File: src/rtl/b03_grant_monitor.sv
// Grant monitor for the b03 round-robin arbiter: tracks the current owner, counts
// grants per client, measures ownership length and flags one-hot and starvation faults.
module b03_grant_monitor #(
    parameter int MAX_WAIT = 15,
    parameter int CNT_W    = 8
) (
    input  logic             CLOCK,
    input  logic             RESET,
    input  logic [3:0]       REQUEST,
    input  logic [3:0]       GRANT_O,
    input  logic             CLEAR,
    output logic             VALID,
    output logic [1:0]       OWNER,
    output logic [CNT_W-1:0] GRANT_CNT0,
    output logic [CNT_W-1:0] GRANT_CNT1,
    output logic [CNT_W-1:0] GRANT_CNT2,
    output logic [CNT_W-1:0] GRANT_CNT3,
    output logic [CNT_W-1:0] LAST_HOLD,
    output logic [3:0]       WAIT_ERR,
    output logic             ONEHOT_ERR
);

    localparam int WAIT_W = $clog2(MAX_WAIT + 1);

    typedef enum logic {IDLE, OWNED} state_t;

    state_t             state_q, state_d;
    logic [1:0]         owner_q, owner_d;
    logic [CNT_W-1:0]   hold_q, hold_d;
    logic [CNT_W-1:0]   last_hold_q, last_hold_d;
    logic [CNT_W-1:0]   grant_cnt_q [4];
    logic [WAIT_W-1:0]  wait_cnt_q [4];
    logic [3:0]         wait_err_q;
    logic               onehot_err_q;
    logic [3:0]         cnt_inc;

    logic [2:0]         grant_ones;
    logic [1:0]         grant_idx;
    logic               is_zero, is_one, is_multi;

    always_comb begin
        grant_idx  = 2'd0;
        grant_ones = 3'(GRANT_O[0]) + 3'(GRANT_O[1]) + 3'(GRANT_O[2]) + 3'(GRANT_O[3]);
        for (int i = 0; i < 4; i++) begin
            if (GRANT_O[i]) grant_idx = 2'(i);
        end
        is_zero  = (grant_ones == 3'd0);
        is_one   = (grant_ones == 3'd1);
        is_multi = (grant_ones > 3'd1);
    end

    // NOTE: every signal gets its default before the case so no path can infer a latch.
    always_comb begin
        state_d     = state_q;
        owner_d     = owner_q;
        hold_d      = hold_q;
        last_hold_d = last_hold_q;
        cnt_inc     = 4'b0000;
        case (state_q)
            IDLE: begin
                if (is_one) begin
                    state_d            = OWNED;
                    owner_d            = grant_idx;
                    cnt_inc[grant_idx] = 1'b1;
                    hold_d             = CNT_W'(1);
                end
            end
            OWNED: begin
                if (is_one && grant_idx == owner_q) begin
                    hold_d = (hold_q == '1) ? hold_q : hold_q + 1'b1;
                end else if (is_one) begin
                    last_hold_d        = hold_q;
                    owner_d            = grant_idx;
                    cnt_inc[grant_idx] = 1'b1;
                    hold_d             = CNT_W'(1);
                end else if (is_zero) begin
                    state_d     = IDLE;
                    last_hold_d = hold_q;
                    hold_d      = '0;
                end
            end
            default: state_d = IDLE;
        endcase
    end

    // NOTE: state registers use non-blocking assignments so every flop samples pre-edge values.
    always_ff @(posedge CLOCK) begin
        if (RESET) begin
            state_q      <= IDLE;
            owner_q      <= 2'd0;
            hold_q       <= '0;
            last_hold_q  <= '0;
            wait_err_q   <= 4'b0000;
            onehot_err_q <= 1'b0;
            for (int i = 0; i < 4; i++) begin
                grant_cnt_q[i] <= '0;
                wait_cnt_q[i]  <= '0;
            end
        end else begin
            state_q <= state_d;
            owner_q <= owner_d;
            hold_q  <= hold_d;
            // CLEAR beats any same-cycle update of counters and sticky flags.
            last_hold_q  <= CLEAR ? '0 : last_hold_d;
            onehot_err_q <= CLEAR ? 1'b0 : (onehot_err_q | is_multi);
            for (int i = 0; i < 4; i++) begin
                if (CLEAR) begin
                    grant_cnt_q[i] <= '0;
                    wait_cnt_q[i]  <= '0;
                    wait_err_q[i]  <= 1'b0;
                end else begin
                    if (cnt_inc[i] && grant_cnt_q[i] != '1)
                        grant_cnt_q[i] <= grant_cnt_q[i] + 1'b1;
                    if (REQUEST[i] && !GRANT_O[i]) begin
                        if (wait_cnt_q[i] == WAIT_W'(MAX_WAIT))
                            wait_err_q[i] <= 1'b1;
                        else
                            wait_cnt_q[i] <= wait_cnt_q[i] + 1'b1;
                    end else begin
                        wait_cnt_q[i] <= '0;
                    end
                end
            end
        end
    end

    assign VALID      = (state_q == OWNED);
    assign OWNER      = owner_q;
    assign GRANT_CNT0 = grant_cnt_q[0];
    assign GRANT_CNT1 = grant_cnt_q[1];
    assign GRANT_CNT2 = grant_cnt_q[2];
    assign GRANT_CNT3 = grant_cnt_q[3];
    assign LAST_HOLD  = last_hold_q;
    assign WAIT_ERR   = wait_err_q;
    assign ONEHOT_ERR = onehot_err_q;

endmodule

File: config.mk
export PLATFORM = asap7
export DESIGN_NAME = b03_grant_monitor
export DESIGN_NICKNAME = d
export VERILOG_FILES = /design/src/rtl/b03_grant_monitor.sv
export SDC_FILE = /design/constraint.sdc
export NUM_CORES = 1
export LEC_CHECK = 0
export ABC_AREA = 1
export BUFFER_PORTS_ARGS = -buffer_cell BUFx2_ASAP7_75t_R
export CORE_AREA = 1 1 11 11.2
export CORNER = TC
export DETAILED_ROUTE_END_ITERATION = 16
export DIE_AREA = 0 0 12 12.2
export PLACE_DENSITY_LB_ADDON = 0.3
export SKIP_CTS_REPAIR_TIMING = 1
export SYNTH_ARGS = -nofsm -noshare
export SYNTH_HDL_FRONTEND = slang
export SYNTH_SLANG_ARGS = --single-unit
File: constraint.sdc
# times in ps, capacitances in fF
create_clock -name CLOCK -period 360 [get_ports CLOCK]
set_input_delay 18 -clock CLOCK [delete_from_list [all_inputs] [get_ports CLOCK]]
set_output_delay 18 -clock CLOCK [all_outputs]
set_load 2 [all_outputs]
==> summary.txt, run 1 <==
Outcome
  • Status: finished clean

Route
  • Post-route DRC violation count: 0
  • Sum of routed wire length over all layers: 863 um
  • DR pass1 iterations: 4
  • Detailed-route via count: 3531
  • Routed Antenna Nets: 0
  • 1st-iter DRT viols: 66
  • Average routed wire per standard cell: 1.48 um
  • Post-DR vias/cell: 6.05

Synth
  • XOR/XNOR share of the synthesized area: 7.97%
  • Warning count from the yosys run: 1
  • Fraction of the mapped netlist area in compound gates: 18.2%
  • Cell types with the largest area share after synthesis: DFFHQNx1 37%, NAND3x1 8.3%, XOR2x2 8.0%
  • Area share of and/or/nand/nor cells after synthesis: 27.0%
  • Unique cell type count in the Yosys netlist: 28
  • Cell area after synthesis: 56.4 um^2
  • Number of synthesized register bits: 72
  • Mean Syn Cell Area: 0.133 um^2
  • Synthesized netlist cell count: 423
  • Sequential cell area fraction in the yosys report: 37.3%
  • Async set-reset flop share out of synthesis: 0%
  • Adder-Cell Fraction of Synth Area: 0.362%
  • Most repeated cell in the gate-level netlist after synthesis: INVx1
  • Syn nets: 435
  • Leading area contributor after synthesis: DFFHQNx1
  • Area share of the leading cell type in the synthesized netlist: 37.3%
  • Ys flop type: DFFHQNx1
  • Most used standard cells in the synthesized netlist: 78 x INVx1, 72 x DFFHQNx1, 36 x NAND2x1
  • Main combinational cell family by area after synthesis: simple AND/OR/NAND/NOR gates

Timing
  • Upper clock frequency limit: 3200 MHz
  • Worst-Margin Slew: 132 ps
  • Headroom to the max-slew limit: 58.8%
  • Final critical-path share of the clock period: 86.9%
  • Post-route setup slack: 47.2 ps
  • Setup clock skew after layout: 5.77 ps
  • Unrepaired setup endpoints after global routing: no
  • Setup tns final: 0 ps
  • Clock period minus worst slack: 313 ps
  • Final setup viols: 0
  • Final hold violation count: 0
  • Max-slew violation count: 0

Final layout
  • Fill cell total of the finished layout: 543
  • Diodes inserted: 0
  • Share of layout cells above drive strength 1: 35.5%
  • Util after Layout: 65.4%
  • Growth of design area from synthesis to finish: 15.2%
  • Final net count: 517
  • Filler-free cell count of the finished design: 584

Floorplanning
  • Floorplan die area: 146 um^2
  • Number of placed I/O pins: 59
  • Standard-cell row count: 37
  • Die Height: 12.2 um
  • Starting density of the core: 56.8%
  • Core Box Area: 99.3 um^2
  • Die extent in x: 12 um

CTS
  • Clock insertion delay at the later pin of the skew report: 67 ps
  • H-Tree Level Count: 3
  • Clock slew at reported path FFs: 39 ps
  • Library cell used as clock root buffer: BUFx2
  • Clock tree sinks: 72
  • TritonCTS clock tree: done
  • Number of buffers between clock root and the deepest sink: 2
  • Total CTS buffers: 9

Placement
  • IO buf count: 58
  • Total half-perimeter wirelength after legalization and detailed placement: 674 um
  • Placed Cells: 554
  • Pre-CTS worst setup slack: 6.07 ps
  • Final RePlAce weighted congestion: 0.538

Pwr
  • Pwr Density: 7510 nW/um^2
  • Leakage power summed over all cells: 59.4 nW
  • Peak VDD IR: 2920 uV

Worst setup path
  • Kind of start point of the critical path: flip-flop
  • Worst-path fanout max: 6
  • Critical path class: flip-flop to flip-flop
  • Category of the worst setup path capture point: flip-flop
  • Endpoint arrival time on the critical path: 363 ps
  • Worst Path Required: 410 ps

GRT
  • First-pass GRT wire length: 1470 um
  • Via count of the first global-routing pass: 3407
  • Aggregate global-route resource usage: 7.53%
  • Maximum number of pins on one net before global-route repair: 20
  • Total global routing overflow: 0

Run
  • MaxCap Viol Count: 0

Min path
  • Worst min path class: primary input to flip-flop
-- cell type report --
cell class              count  area [um^2]  share of cell area, %
multi-input cells         258         30.2                   46.5
clock inverters             5        0.423                  0.652
repair buffers             84         6.30                   9.71
flip-flops and latches     72         21.0                   32.4
inverters                  80         3.54                   5.46
well taps                  74         2.16                   3.33
clock buffers              11         1.30                   2.00
-- power by group --
part | switching [mW] | total, mW | internal [mW] | leakage, nW
clock network | 0.0907 | 0.162 | 0.0711 | 2.12
registers | 0.00722 | 0.254 | 0.246 | 15.8
logic | 0.0414 | 0.0717 | 0.0302 | 41.5
-- path summary, 6_finish.rpt --
check | from | cells past startpoint | slack (ps) | to
setup / recovery | grant_cnt_q[3][1]$_SDFFCE_PN0P_ | 9 | 47 | grant_cnt_q[3][4]$_SDFFCE_PN0P_
hold / removal | GRANT_O[1] | 4 | 5 | grant_cnt_q[1][6]$_SDFFCE_PN0P_
setup reg to reg | grant_cnt_q[3][1]$_SDFFCE_PN0P_ | 9 | 47 | grant_cnt_q[3][4]$_SDFFCE_PN0P_
hold reg to reg | grant_cnt_q[0][5]$_SDFFCE_PN0P_ | 1 | 50 | grant_cnt_q[0][5]$_SDFFCE_PN0P_
-- flip-flops by register name (all words and copies together), names as in the netlist --
name and flops:
LAST_HOLD 8, ONEHOT_ERR 1, OWNER 2, VALID 1, WAIT_ERR 4, grant_cnt_q 32
hold_q 8, wait_cnt_q 16
-- stage by stage --
stage                     instance area, um^2  total power [mW]  hold slack, ps
final                                    64.9             0.487            4.82
after global routing                     64.9             0.501           0.381
after CTS                                63.9             0.487           -25.4
after detailed placement                 62.2             0.334            51.7
after global placement                   62.2             0.333            51.3
after floorplan                          56.4             0.320            33.8
-- cells by family (layout without fill, tap and decap cells) --
| group | Yosys count | count (layout) |
|---|---|---|
| and+or+nand+nor | 140 | 140 |
| adders and majority gates | 1 | 1 |
| buffers and inverters | 93 | 180 |
| DFF | 72 | 72 |
| xor gates and xnor gates | 28 | 28 |
| AOI/OAI and AO/OA | 89 | 89 |
-- worst max-delay path, stage by stage (launching register included) --
cell and delay (ps):
DFFHQNx1 75, NOR2x1 29, NAND2x1 26, NOR2x1 20
NAND2x1 22, NOR2x1 18, AOI21x1 45, BUFx3 37
NAND3x1 13, OAI21x1 10
-- layer usage --
| metal | routed length, um | GRT usage (%) | up-vias |
|---|---|---|---|
| M7 | 0 | 0 | - |
| M6 | 0 | 0 | 0 |
| M1 | - | - | 1507 |
| M4 | 69 | 2.70 | 45 |
| M2 | 346 | 16.3 | 1840 |
| M3 | 412 | 14.6 | 139 |
| M5 | 35 | 3.32 | 0 |
-- cells in the final DEF, fill, tap and decap left out --
cell	count
NAND2x1	36
OAI22x1	1
NOR3x1	2
OAI21x1	29
NAND3x1	29
DFFHQNx1	72
AOI22x1	2
BUFx3	12
AO32x1	4
OA211x2	16
XOR2x2	28
BUFx10	1
INVx1	78
BUFx24	1
OR3x1	7
OA21x2	11
AND2x2	11
INVx3	4
INVx5	2
AO21x1	3
NAND2x2	9
NOR2x2	3
INVx2	1
OR2x2	1
NOR2x1	31
AOI21x1	22
FAx1	1
AND3x1	11
BUFx2	81
AOI211x1	1
Power figures use the tool's default switching activity.
==> run 2, diff against run 1 <==
- PLACE_DENSITY_LB_ADDON: 0.3 -> 0.15
- clock period: 360 -> 340 ps (I/O delays scaled with it)
==> summary.txt, run 2 (synthesis results as in run 1) <==
Outcome
  • Status: finished clean

CTS
  • Total CTS buffers: 9 (unchanged)
  • Library cell used as clock root buffer: BUFx2
  • Clock slew at reported path FFs: 41 ps (+2 ps)
  • Clock tree sinks: 72 (unchanged)
  • Clock insertion delay at the later pin of the skew report: 66 ps (about the same)
  • H-Tree Level Count: 3 (unchanged)
  • Number of buffers between clock root and the deepest sink: 2 (unchanged)
  • TritonCTS clock tree: done

Timing
  • Unrepaired setup endpoints after global routing: no
  • Final hold violation count: 0 (unchanged)
  • Upper clock frequency limit: 3340 MHz (+4.3%)
  • Final critical-path share of the clock period: 88.2% (+1.3 points)
  • Final setup viols: 0 (unchanged)
  • Setup clock skew after layout: 6.63 ps (+0.857 ps)
  • Worst-Margin Slew: 88.9 ps (-42.8 ps)
  • Post-route setup slack: 40.2 ps (-6.98 ps)
  • Clock period minus worst slack: 300 ps (-13.0 ps)
  • Headroom to the max-slew limit: 72.2% (+13 points)
  • Max-slew violation count: 0 (unchanged)

GRT
  • Aggregate global-route resource usage: 7.47% (-0.062 points)
  • First-pass GRT wire length: 1470 um (+0.20%)
  • Total global routing overflow: 0 (unchanged)
  • Via count of the first global-routing pass: 3465 (+1.7%)
  • Maximum number of pins on one net before global-route repair: 17 (-15%)

Final layout
  • Diodes inserted: 0 (unchanged)
  • Top Registers: grant_cnt_q (32), wait_cnt_q (16)
  • Most used cells in the layout excluding fill and tap cells: 80 x BUFx2, 78 x INVx1, 72 x DFFHQNx1
  • Commonest non-fill, non-tap cell in the layout: BUFx2
  • Growth of design area from synthesis to finish: 16.2%
  • Share of layout cells above drive strength 1: 35.7% (+0.25 points)
  • Flip-flop count of the largest register, all copies and words added: 32 (unchanged)
  • Layout Cell Area excl Fill: 65.5 um^2 (+0.88%)
  • Largest reg by FF count: grant_cnt_q
  • Final net count: 519 (+0.39%)

Worst setup path
  • Cells traversed along the worst timing path: NOR2x1 -> NAND2x1 -> NOR2x1 -> NAND2x1 -> NOR2x1 -> AOI21x1 -> BUFx3 -> AOI21x1 -> AOI21x1
  • Total buffers and inverters traversed by the critical path: 1 (unchanged)
  • Worst Path Required: 391 ps (-20 ps)
  • Worst-path fanout max: 6 (unchanged)
  • Critical register-to-register path endpoint: grant_cnt_q[3][0]$_SDFFCE_PN0P_
  • Slowest cell on the critical path: DFFHQNx1
  • Largest stage delay on the critical path: 76 ps (about the same)
  • Critical path class: flip-flop to flip-flop
  • Depth of the most critical reg-to-reg path: 9 (unchanged)
  • Critical path's top delay family: simple AND/OR/NAND/NOR gates
  • Minimum setup slack among reg-to-reg paths: 40 ps (-7 ps)
  • Reg2reg start: grant_cnt_q[3][1]$_SDFFCE_PN0P_
  • Endpoint arrival time on the critical path: 350 ps (-13 ps)
  • Category of the worst setup path capture point: flip-flop
  • Kind of start point of the critical path: flip-flop

Min path
  • Hold Path End: grant_cnt_q[0][7]$_SDFFCE_PN0P_
  • Number of cells traversed by the worst hold path: 4 (unchanged)
  • Hold Crit Start: CLEAR
  • Worst min path class: primary input to flip-flop

Placement
  • Final RePlAce weighted congestion: 0.530 (-1.5%)
  • IO buf count: 58 (unchanged)
  • Pre-CTS worst setup slack: -2.56 ps (-8.63 ps)
  • Total half-perimeter wirelength after legalization and detailed placement: 677 um (+0.40%)
  • DP Area: 62.6 um^2 (+0.70%)

Route
  • Sum of routed wire length over all layers: 870 um (+0.81%)
  • WL M2: 341 um (-1.4%)
  • Average routed wire per standard cell: 1.48 um (+0.47%)
  • Detailed-route via count: 3623 (+2.6%)
  • M4 wire length: 70 um (+1.4%)
  • DR pass1 iterations: 4 (unchanged)
  • Post-route DRC violation count: 0 (unchanged)
  • Detailed-routed wire length on M3: 417 um (+1.2%)
  • Routed Antenna Nets: 0 (unchanged)
  • 1st-iter DRT viols: 57 (-14%)
  • Post-DR vias/cell: 6.18 (+2.3%)

Floorplanning
  • Die extent in x: 12 um (unchanged)
  • Standard-cell row count: 37 (unchanged)
  • Floorplan die area: 146 um^2 (unchanged)
  • Die Height: 12.2 um (unchanged)
  • Core Box Area: 99.3 um^2 (unchanged)
  • Number of placed I/O pins: 59 (unchanged)
  • Starting density of the core: 56.8% (unchanged)

Pwr
  • Post-layout total power: 0.533 mW (+9.4%)
  • Pwr Density: 8140 nW/um^2 (+8.5%)
  • Leakage power summed over all cells: 60.7 nW (+2.2%)
  • Peak VDD IR: 4960 uV (+69%)

Run
  • MaxCap Viol Count: 0 (unchanged)
-- run 2: changes by cell type in the layout (fill, tap and decap cells not counted), sizes merged --
cell  before  now
BUF       95   97
-- run 2: through the flow --
| step | instances | TNS, ps | utilization, % | hold slack [ps] |
|---|---|---|---|---|
| after global routing | 586 | 0 | 66.0 | 1.33 |
| final | 586 | 0 | 66.0 | 4.72 |
| after floorplan | 423 | 0 | - | 32.8 |
| after detailed placement | 557 | -2.56 | 63.1 | 51.9 |
| after CTS | 573 | 0 | 65.0 | -16.9 |
| after global placement | 557 | 0 | 63.1 | 51.6 |
-- run 2: worst max-delay path by stage --
| stage | start | endpoint | slack [ps] | cells after the start |
|---|---|---|---|---|
| after floorplan | GRANT_O[3] | LAST_HOLD[3]$_SDFFE_PP0P_ | 33 | 10 |
| after global placement | GRANT_O[1] | grant_cnt_q[2][0]$_SDFFCE_PN0P_ | 4 | 10 |
| after detailed placement | GRANT_O[1] | grant_cnt_q[2][0]$_SDFFCE_PN0P_ | -3 | 10 |
| after CTS | grant_cnt_q[3][1]$_SDFFCE_PN0P_ | grant_cnt_q[3][0]$_SDFFCE_PN0P_ | 38 | 9 |
| final | grant_cnt_q[3][1]$_SDFFCE_PN0P_ | grant_cnt_q[3][0]$_SDFFCE_PN0P_ | 40 | 9 |
| after global routing | grant_cnt_q[3][1]$_SDFFCE_PN0P_ | grant_cnt_q[3][0]$_SDFFCE_PN0P_ | 24 | 9 |
-- run 2: worst reg2reg max path, stage by stage, from the launching register on --
cell and delay, ps:
DFFHQNx1 76, NOR2x1 29, NAND2x1 25, NOR2x1 19
NAND2x1 21, NOR2x1 18, AOI21x1 30, BUFx3 37
AOI21x1 15, AOI21x1 14
-- run 2: final cells by class --
type,instances,area (um^2)
Timing Repair Buffer,86,6.66
Inverter,80,3.54
Multi-Input combinational cell,258,30.2
Tap cell,74,2.16
Fill cell,566,33.8
Sequential cell,72,21.0
Clock inverter,5,0.394
Clock buffer,11,1.53
-- run 2: per-layer routing --
metal  vias to the layer above  GRT usage [%]  share of wire [%]
M7                           -              0                  0
M6                           0              0                  0
M5                           0           3.26                4.7
M4                          42           2.46                8.0
M3                         159           15.0                 48
M2                        1911           15.9                 39
M1                        1511              -                  -
-- run 2: power breakdown --
part,internal (mW),total (mW),switching [mW],leakage (nW)
sequential,0.261,0.269,0.00753,15.8
combinational,0.0327,0.0765,0.0438,42.4
clock,0.0914,0.188,0.0967,2.48
==> run 3, diff against run 2 <==
- clock period: 340 -> 278 ps (I/O delays scaled with it)
==> summary.txt, run 3 (synthesis results as in run 1) <==
Floorplanning
  • Starting density of the core: 56.8% (unchanged)
  • Core Box Area: 99.3 um^2 (unchanged)
  • Floorplan die area: 146 um^2 (unchanged)
  • Number of placed I/O pins: 59 (unchanged)
  • Die extent in x: 12 um (unchanged)
  • Die Height: 12.2 um (unchanged)
  • Standard-cell row count: 37 (unchanged)

CTS
  • TritonCTS clock tree: done
  • Clock tree sinks: 72 (unchanged)
  • Clock insertion delay at the later pin of the skew report: 64 ps (-2 ps)
  • Library cell used as clock root buffer: BUFx2
  • Total CTS buffers: 9 (unchanged)
  • Clock slew at reported path FFs: 35 ps (-6 ps)
  • H-Tree Level Count: 3 (unchanged)
  • Number of buffers between clock root and the deepest sink: 2 (unchanged)

Final layout
  • Most used cells in the layout excluding fill and tap cells: 80 x BUFx2, 75 x INVx1, 72 x DFFHQNx1
  • Flip-flop count of the largest register, all copies and words added: 32 (unchanged)
  • Fill cell total of the finished layout: 526 (-7.1%)
  • Area occupied by multi-input gates: 30.2 um^2 (+0.19%)
  • Share of layout cells above drive strength 1: 40.4% (+4.6 points)
  • Commonest non-fill, non-tap cell in the layout: BUFx2
  • Diodes inserted: 0 (unchanged)
  • Growth of design area from synthesis to finish: 22.3%
  • Largest reg by FF count: grant_cnt_q
  • Top Registers: grant_cnt_q (32), wait_cnt_q (16)
  • Final net count: 553 (+6.6%)
  • Register area: 21.0 um^2 (unchanged)

Timing
  • Headroom to the max-slew limit: 79.5% (+7.3 points)
  • Final setup viols: 0 (unchanged)
  • Final hold violation count: 0 (unchanged)
  • Clock period minus worst slack: 266 ps (-33.5 ps)
  • Worst-Margin Slew: 65.7 ps (-23.3 ps)
  • Setup clock skew after layout: 6.06 ps (-0.563 ps)
  • Max-slew violation count: 0 (unchanged)
  • Post-route setup slack: 11.8 ps (-28.5 ps)
  • Upper clock frequency limit: 3760 MHz (+13%)
  • Final critical-path share of the clock period: 95.8% (+7.6 points)

Worst setup path
  • Category of the worst setup path capture point: flip-flop
  • Largest stage delay on the critical path: 67 ps (-8 ps)
  • Total buffers and inverters traversed by the critical path: 1 (unchanged)
  • Worst-path fanout max: 7 (+1)
  • Critical path class: flip-flop to flip-flop
  • Critical path's top delay family: simple AND/OR/NAND/NOR gates
  • Kind of start point of the critical path: flip-flop
  • Cells traversed along the worst timing path: NOR2x1 -> NAND2x1 -> NOR2x1 -> NAND2x1 -> NOR2x1 -> AOI21x1 -> BUFx6f -> AOI21x1 -> AOI21x1
  • Slowest cell on the critical path: DFFHQNx1
  • Worst Path Required: 333 ps (-58 ps)
  • Endpoint arrival time on the critical path: 321 ps (-30 ps)

Outcome
  • Status: finished clean

Route
  • Routed Antenna Nets: 0 (unchanged)
  • 1st-iter DRT viols: 85 (+49%)
  • Detailed-route via count: 3738 (+3.2%)
  • Post-DR vias/cell: 6.04 (-2.3%)
  • Detailed-routed wire length on M3: 425 um (+1.9%)
  • DR pass1 iterations: 4 (unchanged)
  • Post-route DRC violation count: 0 (unchanged)
  • Sum of routed wire length over all layers: 887 um (+2.0%)
  • WL M2: 359 um (+5.3%)
  • M4 wire length: 61 um (-13%)
  • Average routed wire per standard cell: 1.43 um (-3.5%)

Pwr
  • Peak VDD IR: 3740 uV (-25%)
  • Leakage power summed over all cells: 68.5 nW (+13%)
  • Post-layout total power: 0.628 mW (+18%)
  • Pwr Density: 9120 nW/um^2 (+12%)

Min path
  • Worst min path class: primary input to flip-flop

GRT
  • First-pass GRT wire length: 1500 um (+1.8%)
  • Via count of the first global-routing pass: 3538 (+2.1%)
  • Total global routing overflow: 0 (unchanged)
  • Aggregate global-route resource usage: 7.63% (+0.16 points)
  • Maximum number of pins on one net before global-route repair: 17 (unchanged)

Placement
  • Total half-perimeter wirelength after legalization and detailed placement: 702 um (+3.7%)
  • IO buf count: 58 (unchanged)
  • Final RePlAce weighted congestion: 0.532 (+0.36%)
  • Pre-CTS worst setup slack: -44.6 ps (-42.0 ps)

Run
  • MaxCap Viol Count: 0 (unchanged)
[run 3: cell types whose count changed in the layout (fill, tap and decap cells not counted), sizes merged]
cell | previous run | this run
INV | 85 | 81
BUF | 97 | 134
[run 3: final timing paths]
kind                                        start                         endpoint  slack [ps]  cells after the start
hold / removal                              RESET           hold_q[1]$_SDFFE_PP0P_           5                      4
hold reg to reg   grant_cnt_q[1][7]$_SDFFCE_PN0P_  grant_cnt_q[1][7]$_SDFFCE_PN0P_          50                      1
setup / recovery  grant_cnt_q[2][0]$_SDFFCE_PN0P_  grant_cnt_q[2][0]$_SDFFCE_PN0P_          12                      9
setup reg to reg  grant_cnt_q[2][0]$_SDFFCE_PN0P_  grant_cnt_q[2][0]$_SDFFCE_PN0P_          12                      9
[run 3: per-layer routing]
| layer | vias up | global-route usage (%) |
|---|---|---|
| M5 | 2 | 3.09 |
| M4 | 51 | 3.02 |
| M3 | 143 | 14.8 |
| M6 | 0 | 0 |
| M7 | - | 0 |
| M2 | 1964 | 16.6 |
| M1 | 1578 | - |
[run 3: per-stage QoR]
stage          instances  TNS (ps)  hold WS [ps]  instance area, um^2  util (%)
6_report             619         0          4.53                 68.9      69.4
3_5_place_dp         586     -1829          51.6                 65.9      66.4
5_1_grt              619     -1.29         0.673                 68.9      69.4
2_1_floorplan        423      -169          29.7                 56.9         -
4_1_cts              601         0         -16.0                 67.4      67.9
3_3_place_gp         586     -1773          51.4                 65.9      66.4
[run 3: power breakdown]
| group | leakage, nW | switching, mW | total [mW] | internal [mW] |
|---|---|---|---|---|
| Clock | 1.82 | 0.103 | 0.192 | 0.0888 |
| Combinational | 50.9 | 0.0587 | 0.108 | 0.0497 |
| Sequential | 15.8 | 0.00843 | 0.328 | 0.320 |
| Total | 68.5 | 0.170 | 0.628 | 0.458 |
[run 3: layout make-up]
class / count / area share, %
multi-input cells: 258 / 43.9
clock buffers: 14 / 2.12
repair buffers: 120 / 14.8
inverters: 80 / 5.52
flip-flops and latches: 72 / 30.5
clock inverters: 1 / 0.106
well taps: 74 / 3.13
[run 3: tightest hold or removal path: cells and delay by family]
kind                   cells  cell delay (ps)
buffers and inverters      3               61
AOI/OAI and AO/OA          1               11
